[src/rtl/mem_access_pkg.sv]
// mem_access_pkg: encodings shared by the store encoder and the load decoder.
// It holds the size codes, the load FSM states, and the big-endian
// byte-enable lane definitions that both sides of the memory path use.
package mem_access_pkg;

    localparam logic [1:0] SIZE_WORD    = 2'd0;
    localparam logic [1:0] SIZE_HALF    = 2'd1;
    localparam logic [1:0] SIZE_BYTE    = 2'd2;
    localparam logic [1:0] SIZE_ILLEGAL = 2'd3;

    typedef enum logic [1:0] {
        ST_IDLE = 2'd0,
        ST_WAIT = 2'd1,
        ST_DONE = 2'd2
    } memState_t;

    // Byte enables, bit 3 = bits [31:24] (big-endian lane 0).
    localparam logic [3:0] BE_BYTE0 = 4'b1000;
    localparam logic [3:0] BE_BYTE1 = 4'b0100;
    localparam logic [3:0] BE_BYTE2 = 4'b0010;
    localparam logic [3:0] BE_BYTE3 = 4'b0001;
    localparam logic [3:0] BE_HALF0 = 4'b1100;
    localparam logic [3:0] BE_HALF1 = 4'b0011;
    localparam logic [3:0] BE_WORD  = 4'b1111;
    localparam logic [3:0] BE_NONE  = 4'b0000;

    // Lanes touched by an access; a nonzero half offset maps to the low half.
    function automatic logic [3:0] laneEnable(input logic [1:0] size, input logic [1:0] offset);
        logic [3:0] be;
        be = BE_NONE;
        case (size)
            SIZE_WORD: be = BE_WORD;
            SIZE_HALF: be = (offset == 2'd0) ? BE_HALF0 : BE_HALF1;
            SIZE_BYTE: begin
                case (offset)
                    2'd0:    be = BE_BYTE0;
                    2'd1:    be = BE_BYTE1;
                    2'd2:    be = BE_BYTE2;
                    default: be = BE_BYTE3;
                endcase
            end
            default:   be = BE_NONE;
        endcase
        return be;
    endfunction

endpackage

[src/rtl/mem_read_data_decoder_lane_extract.sv]
// read_lane_extract: picks the addressed byte/half/word out of a big-endian
// memory word and zero- or sign-extends it to 32 bits. Purely combinational.
module read_lane_extract
    import mem_access_pkg::*;
(
    input  logic [31:0] memData,
    input  logic [1:0]  offset,
    input  logic [1:0]  dataSize,
    input  logic        signExt,
    output logic [31:0] result
);

    logic [3:0]  laneEn;
    logic [7:0]  byteLane;
    logic [15:0] halfLane;

    // Select the lane through the shared byte enables, then extend it.
    always_comb begin
        laneEn   = laneEnable(dataSize, offset);
        byteLane = 8'h00;
        halfLane = 16'h0000;
        result   = 32'h0000_0000;
        case (laneEn)
            BE_BYTE0: byteLane = memData[31:24];
            BE_BYTE1: byteLane = memData[23:16];
            BE_BYTE2: byteLane = memData[15:8];
            BE_BYTE3: byteLane = memData[7:0];
            BE_HALF0: halfLane = memData[31:16];
            BE_HALF1: halfLane = memData[15:0];
            default:  ;
        endcase
        case (dataSize)
            SIZE_WORD: result = memData;
            SIZE_HALF: result = {{16{signExt & halfLane[15]}}, halfLane};
            SIZE_BYTE: result = {{24{signExt & byteLane[7]}}, byteLane};
            default:   result = 32'h0000_0000;
        endcase
    end

endmodule

[src/rtl/mem_read_data_decoder.sv]
// mem_read_data_decoder: load-side memory read sequencer.
// Accepts one load in IDLE, holds memReq through WAIT until memReady or a
// timeout, then presents the decoded result for one cycle in DONE.
// Optional macro MEM_READ_ALIGN_CHECK_EN: misaligned half/word loads are
// rejected with an error instead of being read.
//
// state | meaning
// IDLE  | waiting for memRead
// WAIT  | memReq high, waiting for memReady or timeout
// DONE  | dataValid pulse with result or error
module mem_read_data_decoder
    import mem_access_pkg::*;
#(
    parameter int unsigned TIMEOUT = 16
) (
    input  logic        clk,
    input  logic        rst,
    input  logic        memRead,
    input  logic [1:0]  offset,
    input  logic [1:0]  dataSize,
    input  logic        signExt,
    output logic        busy,
    output logic        memReq,
    input  logic        memReady,
    input  logic [31:0] memData,
    output logic [31:0] outData,
    output logic        dataValid,
    output logic        error
);

    localparam int CW = (TIMEOUT > 1) ? $clog2(TIMEOUT) : 1;
    localparam logic [CW-1:0] LAST_COUNT = CW'(TIMEOUT - 1);

    memState_t   state;
    logic [CW-1:0] waitCount;
    logic [1:0]  reqOffset;
    logic [1:0]  reqSize;
    logic        reqSignExt;
    logic        illegalReq;
    logic [31:0] decoded;

    read_lane_extract uExtract (
        .memData  (memData),
        .offset   (reqOffset),
        .dataSize (reqSize),
        .signExt  (reqSignExt),
        .result   (decoded)
    );

    // Classify the incoming request before it is accepted.
    always_comb begin
        illegalReq = (dataSize == SIZE_ILLEGAL);
`ifdef MEM_READ_ALIGN_CHECK_EN
        if ((dataSize == SIZE_HALF) && offset[0])
            illegalReq = 1'b1;
        if ((dataSize == SIZE_WORD) && (offset != 2'd0))
            illegalReq = 1'b1;
`endif
    end

    // Load sequencer with registered outputs and wait-state counter.
    always_ff @(posedge clk) begin
        if (rst) begin
            state      <= ST_IDLE;
            busy       <= 1'b0;
            memReq     <= 1'b0;
            dataValid  <= 1'b0;
            error      <= 1'b0;
            outData    <= 32'h0000_0000;
            waitCount  <= '0;
            reqOffset  <= 2'd0;
            reqSize    <= 2'd0;
            reqSignExt <= 1'b0;
        end else begin
            case (state)
                ST_IDLE: begin
                    if (memRead) begin
                        reqOffset  <= offset;
                        reqSize    <= dataSize;
                        reqSignExt <= signExt;
                        busy       <= 1'b1;
                        if (illegalReq) begin
                            state     <= ST_DONE;
                            dataValid <= 1'b1;
                            error     <= 1'b1;
                            outData   <= 32'h0000_0000;
                        end else begin
                            state     <= ST_WAIT;
                            memReq    <= 1'b1;
                            waitCount <= '0;
                        end
                    end
                end
                ST_WAIT: begin
                    if (memReady) begin
                        state     <= ST_DONE;
                        memReq    <= 1'b0;
                        dataValid <= 1'b1;
                        error     <= 1'b0;
                        outData   <= decoded;
                    end else if ((TIMEOUT != 0) && (waitCount == LAST_COUNT)) begin
                        state     <= ST_DONE;
                        memReq    <= 1'b0;
                        dataValid <= 1'b1;
                        error     <= 1'b1;
                        outData   <= 32'h0000_0000;
                    end else begin
                        waitCount <= waitCount + CW'(1);
                    end
                end
                ST_DONE: begin
                    state     <= ST_IDLE;
                    busy      <= 1'b0;
                    dataValid <= 1'b0;
                    error     <= 1'b0;
                end
                default: begin
                    state     <= ST_IDLE;
                    busy      <= 1'b0;
                    memReq    <= 1'b0;
                    dataValid <= 1'b0;
                    error     <= 1'b0;
                end
            endcase
        end
    end

endmodule

[config.mk]
export PLATFORM = ihp-sg13g2
export DESIGN_NAME = mem_read_data_decoder
export DESIGN_NICKNAME = d
export VERILOG_FILES = /design/src/rtl/mem_access_pkg.sv /design/src/rtl/mem_read_data_decoder_lane_extract.sv /design/src/rtl/mem_read_data_decoder.sv
export SDC_FILE = /design/constraint.sdc
export NUM_CORES = 1
export LEC_CHECK = 0
export BUFFER_PORTS_ARGS = -buffer_cell sg13g2_buf_1
export CAP_MARGIN = 20
export CORE_MARGIN = 20
export CORE_UTILIZATION = 53
export DETAILED_ROUTE_END_ITERATION = 6
export GPL_ROUTABILITY_DRIVEN = 0
export MAX_ROUTING_LAYER = Metal4
export PLACE_DENSITY_LB_ADDON = 0.08
export SLEW_MARGIN = 10
export SYNTH_ARGS = -nofsm -noshare
export SYNTH_HDL_FRONTEND = slang
export SYNTH_SLANG_ARGS = --single-unit
[constraint.sdc]
create_clock -name clk -period 1.3 [get_ports clk]
set_input_delay 0.13 -clock clk [delete_from_list [all_inputs] [get_ports clk]]
set_output_delay 0.13 -clock clk [all_outputs]
set_load 0.01 [all_outputs]
## After elaboration in Yosys (flattened, before gate mapping)

Index checks and enable logic that the tools add are counted.

- Flip-flop bits (word level): 47
- Output and inout port bits: 36

- Add/sub/neg operators: 1
- Equality and inequality tests: 20
- Muxes and demuxes: 35
- Bitwise gates (word level): 4
- Reduce and logical (&&, ||, !) cells: 11

Operators with widths:

| kind | number |
|---|---|
| $mux W32 | 4 |
| $pmux W32 S3 | 1 |
| $pmux W32 S2 | 1 |
| $pmux W16 S2 | 1 |
| $pmux W8 S4 | 1 |
| $pmux W4 S3 | 2 |
| $mux W4 | 5 |
| $eq A4 B4 Y1 const B | 3 |
| $mux W1 | 10 |
| $ne A2 B2 Y1 const B | 5 |
| $eq A2 B2 Y1 const B | 4 |
| $eq A4 B2 Y1 const B | 2 |
| $mux W2 | 4 |
| $pmux W4 S2 | 1 |
| $reduce_and A4 Y1 | 2 |
| $eq A2 B1 Y1 const B | 3 |
| $logic_not A2 Y1 | 3 |
| $pmux W1 S2 | 3 |
| $reduce_and A2 Y1 | 3 |
| $reduce_and A5 Y1 | 1 |
| $add A4 B1 Y4 const B | 1 |
| $eq A4 B1 Y1 const B | 1 |
| $eq A4 B3 Y1 const B | 1 |
| $pmux W2 S2 | 1 |
| other kinds (6) | 8 |

## Logic depth before layout (Yosys ltp)

Gate-level depths: netlist (run 1).

- Depth after elaboration: 9
- Gate-level depth with buffers: 9
- Gate-level depth less buffers: 5

## By module

From an unflattened synthesis (run 1), not the netlist that was laid out.

- Cells, all modules: 337
- Area total of the unflattened synthesis: 5114.5 sq um

Modules (own cells, without submodules):

| module | instances | cells each | area an instance (sq um) | seq. area each (sq um) |
|---|---|---|---|---|
| mem_read_data_decoder | 1 | 222 | 3786.6 | 2302.5 |
| read_lane_extract | 1 | 115 | 1327.9 | 0.0 |

## Least setup slack after synthesis (run 1)

OpenSTA, ideal clock, no wires.

- Path type: register to register
- From: register reqSize[1]
- To: register outData[16]
- Library setup time: 0.120 ns
- Arrival: 1.007 ns
- Slack: 0.173 ns
- Cell stages (with the launch flop): 9
- Path through: dfrbpq_1 nor2b_2 and2_1 buf_4 a221oi_1 nand3b_1 buf_2 buf_1 nand2_1

- Word-level cells in the longest chain between the ends: 8
- Elaborated cells on any way between the ends: 17
- Those cells by class: eq/ne: 8; mux: 6; bitwise: 2; reduce/logical: 1

RTL lines:

| element | RTL line | text |
|---|---|---|
| from (decl) | mem_read_data_decoder.sv:37 | `logic [1:0] reqSize;` |
| from (signal assigned) | mem_read_data_decoder.sv:79 | `reqSize <= dataSize;` |
| $eq A2 B2 Y1 (tied with other cells) | mem_access_pkg.sv:31, mem_read_data_decoder_lane_extract.sv:32 |  |
| $pmux W4 S3 | mem_access_pkg.sv:31 | `case (size)` |
| $eq A4 B1 Y1 (tied with other cells) | mem_read_data_decoder_lane_extract.sv:23 | `case (laneEn)` |
| $pmux W8 S4 or $pmux W16 S2 (tied branches) | mem_read_data_decoder_lane_extract.sv:23 |  |
| $and A1 B1 Y1 (on tied branches) | mem_read_data_decoder_lane_extract.sv:35, mem_read_data_decoder_lane_extract.sv:34 |  |
| $pmux W32 S3 (*) | mem_read_data_decoder_lane_extract.sv:32 | `case (dataSize)` |
| $mux W32 (*) | mem_read_data_decoder.sv:95 | `if (memReady) begin` |
| $pmux W32 S2 (*) | mem_read_data_decoder.sv:75 | `case (state)` |
| to (signal assigned) | mem_read_data_decoder.sv:100 | `outData <= decoded;` |
| to (decl) | mem_read_data_decoder.sv:26 | `output logic [31:0] outData,` |

Every way passes the cells marked *; elsewhere a longest branch is shown, timed or not.
A chain may end at the register's enable or synchronous reset.

## Final worst setup path (run 1)

- From: register reqOffset[1]
- To: register outData[30]

- Word-level cells in the longest chain between the ends: 9
- Elaborated cells on any way between the ends: 19
- Those cells by class: eq/ne: 8; mux: 8; bitwise: 2; reduce/logical: 1

RTL lines:

| element | RTL line | text |
|---|---|---|
| from (decl) | mem_read_data_decoder.sv:36 | `logic [1:0] reqOffset;` |
| from (signal assigned) | mem_read_data_decoder.sv:78 | `reqOffset <= offset;` |
| $eq A2 B2 Y1 (tied with other cells) | mem_access_pkg.sv:35 | `case (offset)` |
| $pmux W4 S3 or $mux W4 (tied branches) | mem_access_pkg.sv:35, mem_access_pkg.sv:33 |  |
| $pmux W4 S3 (*) | mem_access_pkg.sv:31 |  |
| $eq A4 B1 Y1 (tied with other cells) | mem_read_data_decoder_lane_extract.sv:23 |  |
| $pmux W8 S4 or $pmux W16 S2 (tied branches) | mem_read_data_decoder_lane_extract.sv:23 |  |
| $and A1 B1 Y1 (on tied branches) | mem_read_data_decoder_lane_extract.sv:35, mem_read_data_decoder_lane_extract.sv:34 |  |
| $pmux W32 S3 (*) | mem_read_data_decoder_lane_extract.sv:32 |  |
| $mux W32 (*) | mem_read_data_decoder.sv:95 |  |
| $pmux W32 S2 (*) | mem_read_data_decoder.sv:75 |  |

Marked as above.

==> summary.md, run 1 <==
The cell depth of the worst min-delay path came out at 3. The initial core utilization was 56.2%. For the pin count of the biggest net entering global routing, the log shows 9. For the number of max-capacitance violations reported, the log shows 0. The flow ran to the end, and the final reports show no timing, DRC or antenna violations. After detailed routing, the number of remaining DRC violations is 0.

The worst endpoint required time was 1.41 ns. Summing over every cut layer, the via total after detailed routing is 2,264. The clock edge transition at the registers on the reported setup and hold paths is 0.05 ns.

For this run, the post-layout net count is 447. The number of different library cells used by synthesis comes to 27. Number of port buffers: 76. Between clock sinks in the finished design, the worst skew comes to 0.00451 ns.

The logs give 0 for the initial antenna violation count and 0 for the antenna violation net count after detailed routing. The routed wire length per instance works out to 24.4 um. The largest fanout on the critical path is 7, and the cell count after placement is 387. After synthesis the cells add up to 0.00446 sq mm. The H-tree generated during clock tree synthesis spans 3 levels.

The pin slew with the least headroom to its limit was 0.266 ns; the final-layout setup total negative slack was 0 ns. The count of final hold-check violations is 0, and the largest stage delay on the critical path is 0.28 ns. Traced cell by cell, the critical path runs through mux2_1 > and3_1 > a221oi_1 > nand3b_1 > buf_2 > nand2_1.

TritonCTS built the clock tree. The root buffer cell chosen for the clock tree is buf_4. In this run the worst hold path is classified as in2reg. The number of synthesis warnings came out at 1. After clock tree synthesis, the flow added hold-fix buffers numbering 0.

The first detailed-routing pass ran for 4 iterations. The clock passes through at most 2 buffers. The number of antenna diodes in the final layout is 0. The cell area after layout came out at 0.00556 sq mm. The total grt overflow was 0; the total track usage was 10.9%. The tools report the number of fill cells as 403. In this run the core area contains 23 standard-cell rows. In the synthesized netlist, the number of instances is 253. The number of cells on the worst reg-to-reg path is 6, and the maximum VDD drop is 6.14 mV. Type of the setup path with the least slack: reg2reg.

The average footprint of a synthesized cell works out to 17.6 sq um. Measured along the x axis, the die boundary spans 132 um. Setup violations remaining at the end of the flow were counted as 0. The die boundary height was 132 um; the via density per instance was 5.59. The number of global-route vias before repair is 2,256, and the max-fanout violation count is 0. For the count of final max-slew check failures, the log shows 0. Estimated wirelength of the detail-placed design: 8120 um.

The worst setup path is launched from a register. The first-pass GRT wire length was 14,800 um. For this design the ratio of total power to cell area is 530 mW/mm^2. The die covers 0.0173 sq mm.

The largest total area in the synthesized netlist belongs to dfrbpq_1. The final period demand of the worst path was 1.21 ns. For this floorplan the total number of well-tap instances is 0. The share of the synthesized area in the top cell type was 51.7%. The worst path uses 93.2% of the clock period.

In the final layout, the share of cells above drive strength 1 is 5.19%. After floorplanning, the core was sized to cover 0.00793 sq mm. The later pin in the worst-skew pair is clocked with a latency of 0.23 ns. The number of DRC markers in iteration 0 is 96. After synthesis, the cell types taking the most area are dfrbpq_1, mux2_1, a22oi_1. The worst pin sits at a relative slew slack of 89.4%. In this run, synthesis produced a sequential element count of 47. Setup repair after global routing left no endpoint under its margin. In this run the static leakage power is 168 nW.

For the worst setup path, the data arrival time is 1.32 ns. The run gives 47 as the number of sinks driven by the clock tree. The final non-filler cell total came out at 405. The worst setup path is captured at a register. Static timing analysis puts the maximum clock frequency at 0.825 GHz. Sequential elements use 51.7% of the synthesized area.

Once placement finished, the instance area stood at 0.00535 sq mm. The number of clock buffers added by TritonCTS is 9. The total I/O pin count is 77, and the layout overhead on the synthesized area is 24.8%. Wires add up to 9900 um. The slowest cell on the critical path is nand3b_1.
[cells in the mapped netlist, drive strengths merged]
| library cell | count |
|---|---|
| dfrbpq | 47 |
| a22oi | 35 |
| nand2 | 33 |
| mux2 | 23 |
| o21ai | 21 |
| a21oi | 18 |
| buf | 15 |
| nor2b | 14 |
| inv | 10 |
| nor2 | 9 |
| nor3 | 5 |
| and2 | 4 |
| nand4 | 4 |
| nand2b | 3 |
| nand3 | 3 |
| nand3b | 3 |
| a221oi | 2 |
| and3 | 1 |
| nor4 | 1 |
| or2 | 1 |
| tiehi | 1 |
[routing by layer]
metal / up-vias / GRT usage, % / wire length (um)
Metal5: - / - / 0
Metal4: 0 / 0 / 204
Metal3: 35 / 11.7 / 4240
Metal1: 1200 / - / -
Metal2: 1029 / 20.7 / 5460
[power by group]
part           internal [mW]  total [mW]  switching [mW]
logic                  0.147       0.330           0.183
registers               2.02        2.05          0.0263
clock network          0.257       0.567           0.310
[sequential cells by signal (all words and copies together), names as in the netlist]
signal,cells
reqSignExt,1
reqOffset,2
reqSize,2
error,1
busy,1
state,2
waitCount,4
dataValid,1
outData,32
memReq,1
[cell type report]
type | count | area [sq um] | share of cell area [%]
inverters | 10 | 54.4 | 0.978
tie cells | 47 | 341 | 6.13
clock inverters | 1 | 5.44 | 0.0978
flip-flops and latches | 47 | 2300 | 41.4
clock buffers | 9 | 131 | 2.35
multi-input cells | 180 | 1890 | 34.0
repair buffers | 111 | 838 | 15.1
[stage by stage]
stage	worst slack [ns]	hold WS, ns	total power [mW]	utilization, %
after floorplan	0.173	0.193	2.30	-
after global placement	0.136	0.274	2.39	67.5
after detailed placement	0.0670	0.275	2.39	67.5
after CTS	0.0491	0.0929	2.95	69.2
after global routing	0.000852	0.0861	3.04	70.2
final	0.0886	0.108	2.95	70.2
[worst paths after layout]
check               startpoint           to  slack, ns
hold / removal      memData[1]   outData[1]       0.11
setup / recovery  reqOffset[1]  outData[30]       0.09
hold reg to reg    outData[14]  outData[14]       0.28
setup reg to reg  reqOffset[1]  outData[30]       0.09
[timing repair]
action,4_1_cts,5_1_grt
setup buffers,0,8
gates resized for setup,0,2
setup endpoints to repair,0,13
[cell usage in the layout, fill, tap and decap left out, types with 3 or more instances in the layout]
cell,instances
buf_2,5
nor2b_1,12
buf_4,10
tiehi,47
dfrbpq_1,47
a21oi_1,17
a22oi_1,35
and2_1,4
o21ai_1,21
nand3b_1,3
nor2_1,9
mux2_1,23
nor3_1,3
buf_1,104
inv_1,11
nand4_1,4
nand3_1,3
nand2b_1,3
nand2_1,33
[worst max-delay path, delay by kind of cell (launching register included)]
family | cells | cell delay (ns)
buffers and inverters | 1 | 0.17
muxes | 1 | 0.18
AOI/OAI and AO/OA | 1 | 0.05
DFF | 1 | 0.25
and+or+nand+nor | 3 | 0.46
[logic make-up (layout without fill, tap and decap cells)]
group | after synthesis | in the layout | synth area share (%)
AO/OA/AOI/OAI | 76 | 76 | 17.2
buffers and inverters | 25 | 131 | 5.91
flip-flops | 47 | 47 | 51.7
multiplexers | 23 | 23 | 9.37
other | 1 | 47 | 0.163
AND/OR/NAND/NOR | 81 | 81 | 15.6
(Power assumes the default switching activity.)
==> run 2, diff against run 1 <==
--- a/config.mk
+++ b/config.mk
@@ -10,7 +10,7 @@
 export CORE_MARGIN = 20
 export CORE_UTILIZATION = 53
 export DETAILED_ROUTE_END_ITERATION = 6
-export GPL_ROUTABILITY_DRIVEN = 0
+export GPL_TIMING_DRIVEN = 0
 export MAX_ROUTING_LAYER = Metal4
 export PLACE_DENSITY_LB_ADDON = 0.08
 export SLEW_MARGIN = 10
==> run 2 against run 1 <==
  * Critical path type unchanged
  * Setup slack worse by 0.069 ns
  * Sequential power hardly changed
  * Fmax is 5.4% lower
  * Routed wire length is 4.2% higher
  * Non-clock buffer count is 9 higher
  * First-iteration DRC count is 72% higher
  * Highest routed layer unchanged
  * Global-route usage is 0.48 points higher
  * Hold slack worse by 0.022 ns
==> summary.md, run 2 (synthesized netlist as in run 1, its figures left out) <==
The flow ran to the end, and the final reports show no timing, DRC or antenna violations. The number of port buffers came out at 76. Capturing point of the worst reg2reg path: outData[28]. TritonCTS created 9 clock buffers. The logs give 1.41 ns for the worst endpoint required time and 0 for the count of final hold-check violations. For this run, the slowest stage of the critical path takes 0.21 ns.

The longest clock path from root to sink contains 2 buffers. The first global-routing pass estimated 15,500 um of wire. Origin of the critical flop-to-flop path: state[0]. In the layout the commonest cells are buf_1, tiehi, dfrbpq_1. The first routing iteration left 165 violations. The fraction of layout cells with a size suffix above 1 was 10.6%; the final core area utilization was 74.2%. The min-delay analysis places its worst path in the category in2reg. The first detailed-routing pass ran for 5 iterations.

The worst path uses 98.5% of the clock period. The power per cell area is 508 mW/mm^2, and the pin slew with the least headroom to its limit is 0.202 ns. The die boundary height was 132 um; the number of cells on the worst reg-to-reg path was 10. The clock edge transition at the registers on the reported setup and hold paths is 0.05 ns, and the final non-filler cell total is 414. The critical path ends at outData[28]. Cell chosen for the clock root: buf_4.

Routability-driven placement finished with a final weighted congestion of 0.616. The H-tree depth reported by CTS is 3, and the die outline width is 132 um. The maximum VDD drop was 3.89 mV; the antenna violation net count after detailed routing was 0.

The critical path contains buffers and inverters numbering 5 combined. The region available for standard cell placement spans 0.00793 sq mm. The logs give 77 for the total I/O pin count and 9 for the pin count of the biggest net entering global routing.

The final route contains 2,343 vias. Initial antenna violation count: 0. The area growth from synthesis to layout is 32.0%. The library cell used most frequently in the layout, excluding fill and tap cells, is buf_1. Based on the critical path, the design can be clocked at up to 0.781 GHz. The tools report the number of global-route vias before repair as 2,290. The signal on the critical path passes through buf_8 > nor2b_2 > nand3b_1 > buf_4 > buf_16 > nor3_2 > buf_2 > buf_8 > a22oi_1 > nand2_1.

The cell count after placement was 389. The die covers 0.0173 sq mm. The total power of the final layout is 2.99 mW.

Setup repair after global routing could not meet its margin everywhere. The origin of the worst min-delay path was memData[2]. In this run the register-to-register setup slack is 0.02 ns. The max-fanout violation count is 0. The max-slew headroom at the worst pin was 91.9%.

The type of the setup path with the least slack is reg2reg. Tracing the worst setup path back leads to its startpoint at state[0]. The run gives 10,300 um as the routed wire length. The worst setup path is launched from a register. The largest register by flop count is outData. The estimated wirelength of the detail-placed design came out at 8140 um. The number of flip-flops under the largest register name is 32.

The total of hold buffers inserted after clock tree synthesis was 0. At the later pin of the worst-skew pair, clock insertion delay measures 0.23 ns. Global routing finished with a remaining overflow of 0. For the number of fill cells, the log shows 387.

TritonCTS built the clock tree. The run gives 0 as the total of endpoints with negative setup slack in the final report. In this run the core area contains 23 standard-cell rows.

The tools report the count of final max-slew check failures as 0. Dividing the detail-routed wire length by the instance count gives 24.9 um. The largest fanout on the critical path works out to 8.

Broken down by cell family, the worst path's largest delay share belongs to buffers and inverters. The largest registers in the layout are outData (32), waitCount (4). Max-cap violations in this run came to 0. The worst setup path is captured at a register. The worst-case clock skew was 0.00358 ns; the final-layout setup total negative slack was 0 ns. For the finished layout, the period the worst path requires is 1.28 ns. The cell that appears most often on the critical path is buf_8.

The logs give 0 for the remaining design rule violation count and 0 for the count of inserted antenna diode cells. Global routing used 11.3% of the available tracks. The number of well taps is 0. The data arrival time at the worst-slack endpoint was 1.39 ns; the via density per instance was 5.66. The largest individual stage delay along the critical path comes from the cell dfrbpq_2. At the end of the flow, the number of nets in the layout was 456. The tools report the initial core utilization as 56.2%. The logs give 159 nW for the standby leakage power and 47 for the number of sinks driven by the clock tree.

The critical path depth is 10.
[run 2: metal layers]
| metal | routed length [um] | share of wire, % | global-route usage, % | vias to the layer above |
|---|---|---|---|---|
| Metal2 | 5520 | 53 | 22.0 | 1048 |
| Metal5 | 0 | 0 | - | - |
| Metal3 | 4260 | 41 | 11.7 | 75 |
| Metal1 | - | - | - | 1220 |
| Metal4 | 535 | 5.2 | 0.216 | 0 |
[run 2: layout make-up]
cell class | instances | area, sq um | share of cell area, %
sequential | 47 | 2310 | 39.3
multi-input combinational | 180 | 1890 | 32.1
timing repair buffer | 106 | 947 | 16.1
tie | 47 | 341 | 5.80
buffer | 14 | 201 | 3.42
clock buffer | 9 | 131 | 2.22
inverter | 10 | 56.2 | 0.956
clock inverter | 1 | 5.44 | 0.0925
[run 2: worst reg2reg max path, delay by kind of cell, from the launching register on]
kind / cells / stage delay [ns]
flops: 1 / 0.21
buf+inv: 5 / 0.48
compound gates: 1 / 0.06
simple gates: 4 / 0.42
[run 2: where the power goes]
part	switching, mW	internal (mW)
logic	0.194	0.184
clock network	0.303	0.257
registers	0.0246	2.03
total	0.522	2.47
[run 2: how the worst min path moves through the flow]
stage,end,depth (start not counted)
after floorplan,state[1],1
after global placement,outData[15],2
after detailed placement,outData[11],2
after CTS,outData[2],3
after global routing,outData[1],3
final,outData[2],3
[run 2: what timing repair did]
| action | CTS | global route |
|---|---|---|
| endpoints found under the setup margin | 39 | 29 |
| pin swaps | 7 | 24 |
| gates resized for setup | 22 | 14 |
| setup buffers | 10 | 6 |
[run 2: through the flow]
| step | setup WS, ns | area (sq um) | hold WS [ns] |
|---|---|---|---|
| 2_1_floorplan | 0.173 | 4790 | 0.193 |
| 3_3_place_gp | 0.00523 | 5340 | 0.272 |
| 3_5_place_dp | -0.550 | 5440 | 0.275 |
| 4_1_cts | 0.00457 | 5730 | 0.0721 |
| 5_1_grt | -0.0378 | 5880 | 0.0726 |
| 6_report | 0.0195 | 5880 | 0.0861 |
==> run 3, diff against run 2 <==
--- a/config.mk
+++ b/config.mk
@@ -7,8 +7,10 @@
 export LEC_CHECK = 0
 export BUFFER_PORTS_ARGS = -buffer_cell sg13g2_buf_1
 export CAP_MARGIN = 20
+export CELL_PAD_IN_SITES_DETAIL_PLACEMENT = 1
+export CELL_PAD_IN_SITES_GLOBAL_PLACEMENT = 1
 export CORE_MARGIN = 20
-export CORE_UTILIZATION = 53
+export CORE_UTILIZATION = 42
 export DETAILED_ROUTE_END_ITERATION = 6
 export GPL_TIMING_DRIVEN = 0
 export MAX_ROUTING_LAYER = Metal4
==> run 3 against run 2 <==
  * Clock power grew 2%
  * Routed wire length increased by 8.8%
  * Register-to-register slack improved by 0.02 ns
  * Clock-buffer cell count is the same
  * Via count shrank 1.6%
  * Combinational power grew 2%
  * Design area fell by 0.18%
==> summary.md, run 3 (synthesized netlist as in run 1, its figures left out) <==
The type of the setup path with the least slack is reg2reg. The logs give 0 for the number of max-capacitance violations reported and 77 for the total I/O pin count. In the final routing, the length of wire on Metal2 measures 6200 um. The routed layout has 2,306 vias.

The number of flip-flops under the largest register name was 32; the routed length on Metal4 was 250 um. Dividing the detail-routed via count by the number of cells gives 5.53. Timing analysis after detailed placement gives a worst setup slack of -0.595 ns. Summed over all cells, the static leakage comes to 256 nW. The total of endpoints with negative setup slack in the final report is 0, and the full die area is 0.0205 sq mm. Relative to the synthesized area, the layout overhead comes to 31.8%. The routed design uses 4780 um of Metal3 wire.

The routed wire length per instance was 26.9 um. STA classifies the critical path endpoint as a register. The remaining design rule violation count came out at 0.

For the number of buffers on the longest clock path, the log shows 2. For the count of final max-slew check failures, the log shows 0. For the number of DRC markers in iteration 0, the log shows 157. In the layout the commonest cells are buf_1, tiehi, dfrbpq_1. The clock latency at the later pin of the worst-skew pair was 0.23 ns. The post-route worst setup slack is 0.0379 ns, and the routed wire length is 11,200 um. The power per cell area was 512 mW/mm^2; the number of well taps was 0. Across every metal layer, demand over resource in global routing totals 10.6%. After layout, the worst path uses 97.1% of the clock period. For the pin count of the biggest net entering global routing, the log shows 9.

Setup repair after global routing could not meet its margin everywhere. The logs give 44.1% for the initial core utilization and 16,800 um for the first-pass GRT wire length. The fmax was 0.792 GHz; the clock edge transition at the registers on the reported setup and hold paths was 0.05 ns. For the number of fill cells, the log shows 684. Once placement completed, the tool counted placed cells totaling 389. Data on the critical path arrives at its endpoint at 1.37 ns.

Pin slew with the least headroom to its limit: 0.209 ns. The antenna violation net count after detailed routing was 0; the maximum VDD drop was 6.17 mV. The die is 143 um wide. Summed over all nets, the half-perimeter wirelength after detailed placement is 8860 um. STA classifies the critical path startpoint as a register. Buffers inserted during clock tree synthesis total 9. In the final layout, the registers with the most flip-flops are outData (32), waitCount (4). For the number of global-route vias before repair, the log shows 2,464. The max-fanout violation count is 0. The tools report the final-layout setup total negative slack as 0 ns.

The die boundary height is 143 um, and the count of inserted antenna diode cells is 0. The final net count came out at 459. CTS built an H-tree with a depth of 3. The run gives 4 as the first-pass detailed-route iteration total.

TritonCTS built the clock tree. Number of port buffers: 76. The total grt overflow is 0. The worst endpoint required time was 1.41 ns; the final non-filler cell total was 417.

For the finished layout, the period the worst path requires is 1.26 ns. The core footprint is 0.0101 sq mm, and the last weighted congestion value of the routability-driven placer is 0.616. The run gives 0 as the count of final hold-check violations. Across the routed clock network, the largest skew measured is 0.00706 ns. The max-slew headroom at the worst pin came out at 91.7%.

The flow ran to the end, and the final reports show no timing, DRC or antenna violations. For this design, the CTS-stage hold fixing added 0 buffers. The path class of the tightest hold or removal check is in2reg. Leaving out fill and tap cells, the most frequent cell in the layout is buf_1. The largest register by flop count was outData. The tree is rooted in a buf_4.

Number of standard-cell rows in the floorplan: 26. The largest fanout on the critical path works out to 7. The post-route netlist has 9.83% of its cells at a drive strength greater than 1.

The initial antenna violation count is 0. The clock drives 47 sinks.
[run 3: area by class of cell]
| type | count | area [sq um] | share of cell area [%] |
|---|---|---|---|
| Inverter | 10 | 54.4 | 0.927 |
| Sequential cell | 47 | 2310 | 39.3 |
| Buffer | 14 | 187 | 3.18 |
| Clock inverter | 1 | 5.44 | 0.0927 |
| Multi-Input combinational cell | 180 | 1890 | 32.2 |
| Tie cell | 47 | 341 | 5.81 |
| Clock buffer | 9 | 131 | 2.22 |
| Timing Repair Buffer | 109 | 954 | 16.3 |
[run 3: what timing repair did]
action	CTS	global route
endpoints found under the hold margin	0	0
pin swaps	7	17
gates resized for setup	26	7
setup buffers	12	8
endpoints found under the setup margin	39	31
[run 3: final timing paths]
kind | slack, ns | depth (start not counted) | to | from
min | 0.09 | 3 | outData[0] | memData[0]
max reg2reg | 0.04 | 10 | outData[31] | state[0]
min reg2reg | 0.28 | 2 | outData[7] | outData[7]
max | 0.04 | 10 | outData[31] | state[0]
[run 3: metrics by stage]
| stage | power (mW) | cell area, sq um | util (%) | hold WS, ns |
|---|---|---|---|---|
| after global placement | 2.41 | 5340 | 52.9 | 0.273 |
| after detailed placement | 2.43 | 5440 | 53.9 | 0.275 |
| after floorplan | 2.30 | 4790 | - | 0.193 |
| after global routing | 3.12 | 5870 | 58.2 | 0.0842 |
| after CTS | 3.02 | 5750 | 57.0 | 0.0785 |
| final | 3.01 | 5870 | 58.2 | 0.0950 |
[run 3: metal layers]
metal | global-route usage, % | share of wire (%)
Metal5 | - | 0
Metal4 | 0 | 2.2
Metal3 | 11.3 | 43
Metal2 | 20.3 | 55
[run 3: power breakdown]
| group | switching, mW | total, mW | internal, mW |
|---|---|---|---|
| registers | 0.0258 | 2.05 | 2.03 |
| clock network | 0.314 | 0.571 | 0.257 |
| logic | 0.199 | 0.385 | 0.186 |
[run 3: critical path: stages (launching register included)]
cell and delay, ns:
dfrbpq_2 0.20, buf_8 0.08, nor2b_2 0.10, nand3b_1 0.12
buf_4 0.12, buf_16 0.07, nor3_2 0.15, buf_8 0.13
buf_2 0.08, a22oi_1 0.06, nand2_1 0.04
